===== src/rtl/lsu_16b.sv =====
// Load/store unit: runs each scheduler request as one or two little-endian byte
// cycles on an 8-bit bus and returns the assembled read data with a done strobe.
module lsu_16b #(
    parameter bit PAGE_WRAP = 1'b0
) (
    input  logic        clk,
    input  logic        rst_n,
    input  logic [15:0] lsu_adr,
    input  logic [15:0] lsu_payload,
    input  logic        sched_req,
    input  logic        sched_we,
    input  logic        sched_wide,
    input  logic        sched_abort,
    output logic        lsu_ready,
    output logic        lsu_done,
    output logic [15:0] lsu_rdata,
    output logic [15:0] mem_adr,
    output logic [7:0]  mem_dout,
    input  logic [7:0]  mem_din,
    output logic        mem_rd,
    output logic        mem_wr,
    input  logic        mem_ready
);

    typedef enum logic [1:0] {
        IDLE = 2'd0,
        LO   = 2'd1,
        HI   = 2'd2,
        DONE = 2'd3
    } state_t;

    state_t      state_q;
    state_t      state_d;
    logic [15:0] adr_q;
    logic [15:0] payload_q;
    logic        we_q;
    logic        wide_q;
    logic [15:0] rdata_q;
    logic [15:0] adr_hi;
    logic        byte_done;

    // Page-wrap mode keeps the high byte inside the same 256-byte page.
    assign adr_hi = PAGE_WRAP ? {adr_q[15:8], adr_q[7:0] + 8'd1} : adr_q + 16'd1;

    // A bus cycle only counts when it is not cancelled in the same clock.
    assign byte_done = mem_ready && !sched_abort;

    always_ff @(posedge clk) begin
        if (!rst_n) begin
            state_q   <= IDLE;
            adr_q     <= 16'd0;
            payload_q <= 16'd0;
            we_q      <= 1'b0;
            wide_q    <= 1'b0;
            rdata_q   <= 16'd0;
        end else begin
            state_q <= state_d;
            if (state_q == IDLE && sched_req) begin
                adr_q     <= lsu_adr;
                payload_q <= lsu_payload;
                we_q      <= sched_we;
                wide_q    <= sched_wide;
                rdata_q   <= 16'd0;
            end
            if (state_q == LO && byte_done && !we_q) begin
                rdata_q[7:0] <= mem_din;
            end
            if (state_q == HI && byte_done && !we_q) begin
                rdata_q[15:8] <= mem_din;
            end
        end
    end

    always_comb begin
        state_d   = state_q;
        lsu_ready = 1'b0;
        lsu_done  = 1'b0;
        lsu_rdata = 16'd0;
        mem_adr   = 16'd0;
        mem_dout  = 8'd0;
        mem_rd    = 1'b0;
        mem_wr    = 1'b0;
        case (state_q)
            IDLE: begin
                lsu_ready = 1'b1;
                if (sched_req) begin
                    state_d = LO;
                end
            end
            LO: begin
                mem_adr  = adr_q;
                mem_dout = payload_q[7:0];
                mem_rd   = !we_q;
                mem_wr   = we_q;
                if (sched_abort) begin
                    state_d = IDLE;
                end else if (mem_ready) begin
                    state_d = wide_q ? HI : DONE;
                end
            end
            HI: begin
                mem_adr  = adr_hi;
                mem_dout = payload_q[15:8];
                mem_rd   = !we_q;
                mem_wr   = we_q;
                if (sched_abort) begin
                    state_d = IDLE;
                end else if (mem_ready) begin
                    state_d = DONE;
                end
            end
            DONE: begin
                lsu_done  = 1'b1;
                lsu_rdata = we_q ? 16'd0 : rdata_q;
                state_d   = IDLE;
            end
            default: begin
                state_d = IDLE;
            end
        endcase
    end

endmodule


===== config.mk =====
export PLATFORM = asap7
export DESIGN_NAME = lsu_16b
export DESIGN_NICKNAME = d
export VERILOG_FILES = /design/src/rtl/lsu_16b.sv
export SDC_FILE = /design/constraint.sdc
export NUM_CORES = 1
export LEC_CHECK = 0
export ABC_AREA = 1
export BUFFER_PORTS_ARGS = -buffer_cell BUFx4_ASAP7_75t_R
export CAP_MARGIN = 20
export CORE_UTILIZATION = 50
export CORNER = TC
export DETAILED_ROUTE_END_ITERATION = 10
export GPL_ROUTABILITY_DRIVEN = 0
export MAX_ROUTING_LAYER = M5
export PLACE_DENSITY = 0.77
export SYNTH_ARGS = -nofsm -noshare
export SYNTH_HDL_FRONTEND = slang
export SYNTH_SLANG_ARGS = --single-unit

===== constraint.sdc =====
# times in ps, capacitances in fF
create_clock -name clk -period 435 [get_ports clk]
set_input_delay 87 -clock clk [delete_from_list [all_inputs] [get_ports clk]]
set_output_delay 87 -clock clk [all_outputs]
set_load 0.5 [all_outputs]

Word-level counts from Yosys, hierarchy flattened
Index checks and enable logic that the tools add are counted.
{"block": "totals", "ff_bits": 52, "word_cells": 45, "out_inout_bits": 44, "input_bits": 47}
{"block": "classes", "add_sub_neg": 1, "eq_ne": 6, "muxes": 18, "n_reduce_logical": 13}
{"operator": "$mux 16", "count": 3}
{"operator": "$pmux 16 s2", "count": 1}
{"operator": "$add 16x1->16 const B", "count": 1}
{"operator": "$mux 8", "count": 2}
{"operator": "$pmux 8 s2", "count": 1}
{"operator": "$mux 2", "count": 5}
{"operator": "$pmux 2 s4", "count": 1}
{"operator": "$logic_and 1x1->1", "count": 6}
{"operator": "$ne 3x3->1 const B", "count": 2}
{"operator": "$mux 1", "count": 5}
{"operator": "$eq 2x2->1 const B", "count": 2}
{"operator": "$reduce_bool 2->1", "count": 2}
{"operator": "$reduce_and 3->1", "count": 1}
{"operator": "$eq 2x1->1 const B", "count": 1}
{"operator": "$logic_not 1->1", "count": 2}
{"operator": "$logic_not 2->1", "count": 1}
{"operator": "$ne 2x2->1 const B", "count": 1}
{"operator": "$reduce_or 2->1", "count": 1}

Longest topological paths before layout
Gate-level depths: netlist of run 1.
{"block": "depth", "word_depth": 5, "depth_mapped": 7, "mapped_depth_nobuf": 7}

Worst setup path before layout of run 1
OpenSTA, ideal clock, no wires.
{"block": "synth_path", "path_kind": "reg2out", "start": "register adr_q[0]", "end": "output port mem_adr[13]", "required_time_ps": 348.0, "arrival_time_ps": 199.5, "path_stages_with_launch": 7, "n_path_buf": 0, "setup_slack_ps": 148.5, "cell_sequence": "DFFHQNx1 > NOR2x1 > NAND2x2 > NOR2x2 > NAND2x1 > OA21x2 > NOR2x1"}
{"block": "synth_between", "elab_chain_len": 2}
{"item": "start, declared", "line": "34", "rtl": "logic [15:0] adr_q;"}
{"item": "start signal, assigned", "line": "59", "rtl": "adr_q <= lsu_adr;"}
{"item": "$add 16x1->16", "line": "43", "rtl": "assign adr_hi = PAGE_WRAP ? {adr_q[15:8], adr_q[7:0] + 8'd1} : adr_q + 16'd1;"}
{"item": "$pmux 16 s2", "line": "83", "rtl": "case (state_q)"}
{"item": "end, declared", "line": "17", "rtl": "output logic [15:0] mem_adr,"}
Every way passes these cells.

Final worst setup path of run 1
{"block": "layout_path", "start": "register state_q[0]", "end": "output port mem_adr[3]"}
{"block": "layout_between", "elab_chain_len": 2, "word_cells_on_any_way": 3, "classes_between": "2 x eq/ne; 1 x mux"}
{"item": "start, declared", "line": "32", "rtl": "state_t state_q;"}
{"item": "start signal, assigned", "line": "57", "rtl": "state_q <= state_d;"}
{"item": "$eq 2x2->1 / $eq 2x1->1 (equally long branches)", "line": "83"}
{"item": "$pmux 16 s2 (*)", "line": "83"}
Every way passes the cells marked *; elsewhere a longest branch is shown, timed or not.

==> summary.txt, run 1 <==
Status
  – Status: completed

Logic synthesis
  – Top cells by area in the synthesized netlist: DFFHQNx1 (35%), OA21x2 (14%), NAND2x1 (10%)
  – Post-synthesis instance total: 362
  – Share of Yosys cell area claimed by the top area cell type: 35.3%
  – Synthesis-stage register bit count: 52
  – Post-Syn Area per Cell: about 0.12 µm²
  – Sequential cell area fraction in the yosys report: 35.3%
  – Cell type contributing the most total cell area after synthesis: DFFHQNx1
  – Total of warnings raised by yosys: 1
  – Syn nets: 409
  – Synth unique cells: 24
  – Synthesized area: about 43 µm²

Finish
  – N_diodes: 0
  – Utilization after layout: between 60% and 70%
  – Filler Cells Inserted: between 500 and 600
  – Leading cell types in the layout, fill and taps excluded: BUFx4 (90), OA21x2 (61), INVx1 (56)
  – Total area of multi-input combinational cells: 23.3 µm²
  – Ratio of cells with drive above 1 in the final layout: between 40% and 50%
  – Total Nets Final: 491
  – Area added between synthesis and finish: 25.0%
  – Sequential standard cell area: 15.2 µm²
  – Post-Layout Cell Count: 513
  – Commonest non-fill, non-tap cell in the layout: BUFx4

Route
  – Routed vias: 3,275
  – Sum of M3 wire segment lengths after detailed routing: 392 µm
  – Routed wirelength normalized by instance count: 1.68 µm
  – DRC: 0
  – Highest routed metal layer: M5
  – Total wire length after detailed routing: around 860 µm
  – DRC marker count from the first detailed-route iteration: between 70 and 80
  – Via-to-Cell Ratio: 6.38
  – Iteration count of the initial detailed-routing pass: 2
  – M2 wire length: 343 µm
  – Antenna Nets Post-Route: 0
  – Sum of M4 wire segment lengths after detailed routing: about 78 µm

Clock network
  – TritonCTS clock tree: built
  – Clock Sinks: 52
  – Clock slew seen by the registers of the worst setup and hold paths: 52 ps
  – Cell at the root of the clock tree: BUFx2
  – Clock H-tree levels: 2
  – Clock Tree Buf Depth: 2
  – Number of clock buffers inserted by TritonCTS: 5
  – Worst-skew pair later-pin latency: 58 ps

Placed design
  – Placed cell count: 502
  – Detailed-placement wirelength estimate: 639 µm
  – Port-buffer cells: 90

Timing
  – Shortest period the worst path allows: 408 ps
  – Total negative setup slack: 0 ps
  – Slew @ Worst Pin: 151 ps
  – Number of max-slew violations in the final report: 0
  – Worst setup skew after layout: about 5.7 ps
  – Final-report hold violation count: 0
  – Highest attainable clock frequency: 2.45 GHz
  – Worst hold slack: 47.1 ps
  – RSZ-0062 raised after global routing: no
  – Final clock period utilization by the worst path: 93.8%
  – Final count of negative-setup-slack endpoints: 0
  – Slew margin rel.: about 53%

Setup path
  – Worst EP required: 348 ps
  – Reg2Reg Launch Point: state_q[0]
  – Type of element launching the critical path: flip-flop
  – Setup CP Type: reg -> out
  – Crit-path max FO: 13
  – Arrival time of the worst setup path: approximately 320 ps
  – Element type at the critical path end: output port
  – Origin of the worst setup path: state_q[0]

Flow run
  – Reported max-cap violation count: 0

Global routing
  – Residual overflow from global routing: 0
  – Maximum number of pins on one net before global-route repair: 40
  – Total routing usage reported by global routing: 11.1%
  – Number of global-route vias before repair: around 3.1k
  – Global-route wire length before repair: approximately 1400 µm

Floorplanning
  – Core region area: 84.8 µm²
  – Full die area: between 100 and 150 µm²
  – Starting density of the core: 50.7%
  – Number of top-level pins: 91
  – Number of standard-cell rows in the floorplan: 34
  – Die width: 11.3 µm
  – Overall die height: 11.3 µm

Worst hold path
  – HP Start: lsu_payload[13]
  – Worst hold path class: in -> reg

Power and ir drop
  – Peak supply drop: 1980 µV
  – Leakage power: 51.7 nW
  – Power density normalized to cell area: 7640 nW/µm²
  – Total Power Consumption: 410 µW
## per-stage QoR
step | setup slack, ps | cell area, µm²
after floorplan | 148 | 42.9
after global placement | 80.5 | 52.5
after detailed placement | 78.5 | 52.5
after CTS | 4.85 | 53.4
after global routing | 12.4 | 53.7
final | 26.8 | 53.7
## report_power, final
part / internal (mW) / switching, mW
sequential: 0.167 / 0.0145
clock: 0.0327 / 0.0475
combinational: 0.0751 / 0.0736
## layout make-up
| type | count | share of cell area (%) |
|---|---|---|
| multi-input cells | 230 | 43.4 |
| flip-flops and latches | 52 | 28.3 |
| inverters | 59 | 4.89 |
| well taps | 68 | 3.70 |
| clock buffers | 7 | 1.44 |
| clock inverters | 1 | 0.190 |
| repair buffers | 96 | 18.1 |
## path summary, 6_finish.rpt
check                  end  slack [ps]  depth (start not counted)
max             mem_adr[3]          27                          5
min          payload_q[13]          47                          2
max reg2reg     rdata_q[6]         143                          6
min reg2reg     rdata_q[2]          69                          3
## layer usage
metal	GRT usage [%]	up-vias
M7	-	-
M6	-	0
M5	3.02	0
M4	2.78	51
M3	16.3	183
M2	19.6	1710
M1	-	1331
## registers in the layout, indices dropped and copies added (netlist names)
signal	flops
payload_q	16
rdata_q	16
state_q	2
wide_q	1
adr_q	16
we_q	1
## cell families (layout without fill, tap and decap cells)
group	after synthesis	count (layout)	share of synthesized area, %
buffers and inverters	80	163	10.5
flip-flops	52	52	35.3
AND/OR/NAND/NOR	112	112	24.6
XOR/XNOR	1	1	0.374
AO/OA/AOI/OAI	117	117	29.3
## synthesized netlist by cell type (all sizes together)
cell type and instances:
OA21 61, AO32 1, XOR2 1, AO21 10, AND3 25, DFFHQN 52, BUF 21, OR3 2
OA211 5, INV 59, NOR2 23, AOI21 27, OAI21 5, AO22 8, AND2 7, NAND3 3
NAND2 52
## critical path: stages, from the launching register on
cell and delay, ps:
DFFHQNx1 80, XOR2x2 70, INVx1 39, AO21x1 33
AOI21x1 12, BUFx4 25
## repair_timing
action                     in CTS  in global routing
setup buffers                   0                  3
gates resized for setup         0                  1
hold buffers                    0                  0
setup endpoints to repair       0                  4
(Power assumes the default switching activity.)
==> run 2, diff against run 1 <==
CELL_PAD_IN_SITES_DETAIL_PLACEMENT = 1   (was unset)
CELL_PAD_IN_SITES_GLOBAL_PLACEMENT = 1   (was unset)
CORE_UTILIZATION = 44   (was 50)
PLACE_DENSITY = unset   (was 0.77)
PLACE_DENSITY_LB_ADDON = 0.1   (was unset)
==> summary.txt, run 2 (synthesized netlist as in run 1, its figures left out) <==
Clock network
  – Clock Tree Buf Depth: 2 (unchanged)
  – Worst-skew pair later-pin latency: 58 ps (about the same)
  – Clock H-tree levels: 2 (unchanged)
  – Clock slew seen by the registers of the worst setup and hold paths: 49 ps (-3 ps)
  – Cell at the root of the clock tree: BUFx2
  – Clock Sinks: 52 (unchanged)
  – TritonCTS clock tree: built
  – Number of clock buffers inserted by TritonCTS: 5 (unchanged)

Setup path
  – Max stage delay on crit path: 82 ps (+2 ps)
  – Worst EP required: 348 ps (about the same)
  – Setup CP Type: reg -> out
  – CP top delay family: simple AND/OR/NAND/NOR gates
  – Cell at the slowest stage of the critical path: DFFHQNx1
  – Arrival time of the worst setup path: 321 ps (about the same)
  – Logic depth of the worst setup path including buffers: 4 (-1)
  – Crit-path max FO: 18 (+5)
  – Crit path cell chain: BUFx3, NOR2x1, AND3x1, BUFx4
  – Path depth of the worst reg2reg path: 5 (-1)
  – Buffer and inverter count on the worst path: 2 (unchanged)
  – Type of element launching the critical path: flip-flop
  – Element type at the critical path end: output port

Floorplanning
  – Starting density of the core: 44.9% (-5.7 points)
  – Core region area: 95.5 µm² (+13%)
  – Full die area: 141 µm² (+11%)
  – Overall die height: 11.9 µm (+5.4%)
  – Die width: 11.9 µm (+5.4%)
  – Number of top-level pins: 91 (unchanged)
  – Number of standard-cell rows in the floorplan: 36 (+5.9%)

Timing
  – Worst hold slack: 48.2 ps (+1.08 ps)
  – Final-report hold violation count: 0 (unchanged)
  – Final count of negative-setup-slack endpoints: 0 (unchanged)
  – Shortest period the worst path allows: 408 ps (-0.543 ps)
  – Final clock period utilization by the worst path: 93.7% (-0.12 points)
  – Total negative setup slack: 0 ps (unchanged)
  – Number of max-slew violations in the final report: 0 (unchanged)
  – Slew @ Worst Pin: 160 ps (+8.65 ps)
  – Slew margin rel.: 50.0% (-2.7 points)
  – Worst setup skew after layout: 5.70 ps (-0.0109 ps)
  – Highest attainable clock frequency: 2.45 GHz (+0.13%)
  – RSZ-0062 raised after global routing: no

Route
  – DRC: 0 (unchanged)
  – Sum of M4 wire segment lengths after detailed routing: 56 µm (-28%)
  – Sum of M3 wire segment lengths after detailed routing: 412 µm (+5.1%)
  – Antenna Nets Post-Route: 0 (unchanged)
  – Routed vias: 3,192 (-2.5%)
  – Iteration count of the initial detailed-routing pass: 2 (unchanged)
  – Routed wirelength normalized by instance count: 1.77 µm (+5.4%)
  – Total wire length after detailed routing: 914 µm (+6.0%)
  – M2 wire length: 393 µm (+15%)
  – DRC marker count from the first detailed-route iteration: 30 (-62%)
  – Via-to-Cell Ratio: 6.19 (-3.1%)

Placed design
  – Port-buffer cells: 90 (unchanged)
  – Dpl cell area: 52.6 µm² (+0.22%)
  – Detailed-placement wirelength estimate: 677 µm (+5.9%)
  – Placed cell count: 506 (+0.80%)

Power and ir drop
  – Fraction of power spent switching nets: 33.4% (+0.31 points)
  – Combinational share of power: 37.1% (+0.8 points)
  – Power density normalized to cell area: 7490 nW/µm² (-2.0%)
  – Total Power Consumption: 401 µW (-2.2%)
  – Internal power of the cells: 267 µW (-2.7%)
  – Net Switching: 134 µW (-1.3%)
  – Sequential Power Share: 45.4% (+1.2 points)
  – Leakage power: 51.2 nW (-1.0%)
  – Share of power burned in the clock network: 17.4% (-2.2 points)
  – Peak supply drop: 2050 µV (+3.2%)

Finish
  – N_diodes: 0 (unchanged)
  – Total Nets Final: 490 (-0.20%)
  – Area added between synthesis and finish: 24.7%
  – Commonest non-fill, non-tap cell in the layout: BUFx4
  – Post-route cell area: 53.5 µm² (-0.24%)
  – Total area of multi-input combinational cells: 23.3 µm² (unchanged)
  – Filler Cells Inserted: 734 (+46%)
  – Post-Layout Cell Count: 516 (+0.58%)
  – Top Registers: adr_q (16), payload_q (16), rdata_q (16)
  – Ratio of cells with drive above 1 in the final layout: 42.3% (-0.13 points)
  – Sequential standard cell area: 15.2 µm² (unchanged)
  – Leading cell types in the layout, fill and taps excluded: BUFx4 (90), OA21x2 (61), INVx1 (56)

Status
  – Status: completed

Global routing
  – Number of global-route vias before repair: 3,225 (+2.5%)
  – Global-route wire length before repair: 1490 µm (+6.6%)
  – Total routing usage reported by global routing: 10.8% (-0.31 points)
  – Residual overflow from global routing: 0 (unchanged)
  – Maximum number of pins on one net before global-route repair: 40 (unchanged)

Worst hold path
  – Hold Path Stages: 2 (unchanged)
  – Worst hold path class: in -> reg

Flow run
  – Reported max-cap violation count: 0 (unchanged)
run 2: cell types whose count changed in the layout (fill, tap and decap cells not counted), sizes merged:
cell	previous run	this run
BUF	103	102
run 2: metrics by stage:
step | util, % | worst slack, ps
after floorplan | - | 148
after global placement | 55.1 | 78.8
after detailed placement | 55.1 | 76.2
after CTS | 55.8 | 3.89
after global routing | 56.0 | 9.82
final | 56.0 | 27.4
run 2: final cells by class:
class | instances | share of cell area (%)
clock buffer | 7 | 1.20
clock inverter | 1 | 0.136
sequential | 52 | 28.4
timing repair buffer | 95 | 18.0
multi-input combinational | 230 | 43.5
tap | 72 | 3.92
inverter | 59 | 4.90
run 2: power groups by stage:
stage	Clock (mW)	Combinational, mW	Sequential [mW]
2_1_floorplan	0	0.119	0.182
3_3_place_gp	0	0.146	0.189
3_5_place_dp	0	0.147	0.189
4_1_cts	0.0705	0.148	0.182
5_1_grt	0.0749	0.157	0.184
6_report	0.0699	0.149	0.182
run 2: worst paths after layout:
check	startpoint	slack, ps	to
worst min register to register	rdata_q[4]	69	rdata_q[4]
worst max-delay path	state_q[0]	27	lsu_rdata[0]
worst min-delay path	lsu_payload[7]	48	payload_q[7]
worst max register to register	state_q[0]	95	adr_q[15]
run 2: timing repair:
item / in CTS / in global routing
setup buffers: 0 / 2
endpoints found under the hold margin: 0 / 0
setup endpoints to repair: 0 / 4
hold buffers: 0 / 0
gates resized for setup: 0 / 1
run 2: per-layer routing:
metal  vias up  part of all wire [%]  global-route usage, %
M1        1329                     -                      -
M2        1680                    43                   19.0
M6           0                     0                      -
M4          54                   6.1                   2.65
M7           -                     0                      -
M5           0                   5.6                   2.98
M3         129                    45                   15.9
==> run 3, diff against run 2 <==
CORE_MARGIN = 1.2   (was unset)
==> summary.txt, run 3 (synthesized netlist as in run 1, its figures left out) <==
Setup path
  – Crit path cell chain: BUFx3, INVx2, NOR2x1, NAND2x1, INVx1, AOI21x1, NOR2x1, BUFx4
  – Cell at the slowest stage of the critical path: DFFHQNx1
  – Type of element launching the critical path: flip-flop
  – Element type at the critical path end: output port
  – Max stage delay on crit path: 85 ps (+3 ps)
  – Path depth of the worst reg2reg path: 5 (unchanged)
  – Crit-path max FO: 9 (-9)
  – Worst flop-to-flop path endpoint: adr_q[3]
  – Setup CP Type: reg -> out
  – Reg2Reg Setup Slack: 101 ps (+6 ps)
  – Worst EP required: 348 ps (about the same)
  – Most frequent CP cell: NOR2x1
  – Reg2Reg Launch Point: state_q[0]
  – Arrival time of the worst setup path: 323 ps (+2 ps)

Finish
  – Total Nets Final: 490 (unchanged)
  – Filler Cells Inserted: 737 (+0.41%)
  – Ratio of cells with drive above 1 in the final layout: 42.3% (unchanged)
  – Commonest non-fill, non-tap cell in the layout: BUFx4
  – Post-route cell area: 53.5 µm² (-0.11%)
  – Leading cell types in the layout, fill and taps excluded: BUFx4 (90), OA21x2 (61), INVx1 (56)
  – N_diodes: 0 (unchanged)
  – Top Registers: adr_q (16), payload_q (16), rdata_q (16)
  – Area added between synthesis and finish: 24.5%

Timing
  – Final-report hold violation count: 0 (unchanged)
  – RSZ-0062 raised after global routing: no
  – Slew margin rel.: 51.9% (+1.9 points)
  – Highest attainable clock frequency: 2.44 GHz (-0.48%)
  – Number of max-slew violations in the final report: 0 (unchanged)
  – Final clock period utilization by the worst path: 94.2% (+0.45 points)
  – Post-route setup slack: 25.4 ps (-1.98 ps)
  – Final count of negative-setup-slack endpoints: 0 (unchanged)
  – Slew @ Worst Pin: 154 ps (-5.96 ps)
  – Worst hold slack: 45.8 ps (-2.36 ps)
  – Shortest period the worst path allows: 410 ps (+1.98 ps)
  – Total negative setup slack: 0 ps (unchanged)
  – Worst setup skew after layout: 5.78 ps (+0.0785 ps)

Power and ir drop
  – Peak supply drop: 2320 µV (+13%)
  – Power density normalized to cell area: 7470 nW/µm² (-0.24%)
  – Leakage power: 51.1 nW (-0.22%)

Global routing
  – Total routing usage reported by global routing: 10.2% (-0.56 points)
  – Maximum number of pins on one net before global-route repair: 40 (unchanged)
  – Global-route wire length before repair: 1520 µm (+2.1%)
  – Number of global-route vias before repair: 3,339 (+3.5%)
  – Residual overflow from global routing: 0 (unchanged)

Placed design
  – Worst-case setup slack after placement: 75.1 ps (-1.10 ps)
  – Dpl cell area: 52.6 µm² (unchanged)
  – Detailed-placement wirelength estimate: 716 µm (+5.8%)
  – Port-buffer cells: 90 (unchanged)

Floorplanning
  – Core region area: 95.5 µm² (unchanged)
  – Number of standard-cell rows in the floorplan: 36 (unchanged)
  – Full die area: 151 µm² (+6.8%)
  – Die width: 12.3 µm (+3.4%)
  – Overall die height: 12.3 µm (+3.4%)
  – Starting density of the core: 44.9% (unchanged)
  – Number of top-level pins: 91 (unchanged)

Route
  – Total wire length after detailed routing: 948 µm (+3.7%)
  – Iteration count of the initial detailed-routing pass: 4 (+2)
  – Routed wirelength normalized by instance count: 1.84 µm (+3.7%)
  – DRC marker count from the first detailed-route iteration: 34 (+13%)
  – Routed vias: 3,240 (+1.5%)
  – Antenna Nets Post-Route: 0 (unchanged)
  – DRC: 0 (unchanged)
  – Via-to-Cell Ratio: 6.28 (+1.5%)

Status
  – Status: completed

Clock network
  – Clock Sinks: 52 (unchanged)
  – Worst-skew pair later-pin latency: 61 ps (+4 ps)
  – Clock Tree Buf Depth: 2 (unchanged)
  – Number of clock buffers inserted by TritonCTS: 5 (unchanged)
  – Cell at the root of the clock tree: BUFx2
  – Clock slew seen by the registers of the worst setup and hold paths: 51 ps (+2 ps)
  – Clock H-tree levels: 2 (unchanged)
  – TritonCTS clock tree: built

Worst hold path
  – Hold path endpoint: payload_q[15]
  – Hold Path Stages: 2 (unchanged)
  – HP Start: lsu_payload[15]
  – Worst hold path class: in -> reg

Flow run
  – Reported max-cap violation count: 0 (unchanged)
run 3: metal layers:
metal  vias up  wire [µm]  track usage (%)  part of all wire [%]
M1        1329          -                -                     -
M5           0         52             3.06                   5.5
M7           -          0                -                     0
M4          57         50             2.25                   5.3
M2        1719        387             16.6                    41
M6           0          0                -                     0
M3         135        459             16.3                    48
run 3: what timing repair did:
item                                   CTS  global route
resized for setup                        1             0
setup endpoints to repair                1             1
pin swaps                                0             1
setup buffers                            0             2
endpoints found under the hold margin    0             0
hold buffers                             0             0
run 3: worst max path at each step:
stage               start           to  slack (ps)  cells after the start
4_1_cts        state_q[1]   mem_adr[3]           7                      5
3_3_place_gp   state_q[1]   mem_adr[3]          79                      5
3_5_place_dp   state_q[1]   mem_adr[3]          75                      5
6_report       state_q[0]   mem_adr[9]          25                      8
5_1_grt        state_q[0]   mem_adr[9]          11                      8
2_1_floorplan    adr_q[0]  mem_adr[13]         148                      6
run 3: power by group:
part | leakage (nW) | switching, mW | internal [mW]
logic | 38.7 | 0.0734 | 0.0758
registers | 11.7 | 0.0157 | 0.167
clock network | 0.682 | 0.0494 | 0.0186
total | 51.1 | 0.138 | 0.261
run 3: cell type report:
type	instances	area, µm²	share of cell area (%)
multi-input cells	230	23.3	43.6
inverters	59	2.62	4.91
flip-flops and latches	52	15.2	28.4
well taps	72	2.10	3.93
clock buffers	6	0.481	0.900
repair buffers	95	9.62	18.0
clock inverters	2	0.175	0.327
run 3: metrics by stage:
step                utilization, %  cells  total power, mW
detailed placement            55.1    506            0.337
floorplan                        -    362            0.302
global route                  56.0    516            0.414
CTS                           55.8    514            0.399
finish                        56.0    516            0.399
global placement              55.1    506            0.335
run 3: worst max-delay path, delay by kind of cell (launching register included):
family          cells  cell delay, ps
buf+inv             4             104
flops               1              85
compound gates      1              15
simple gates        3              56
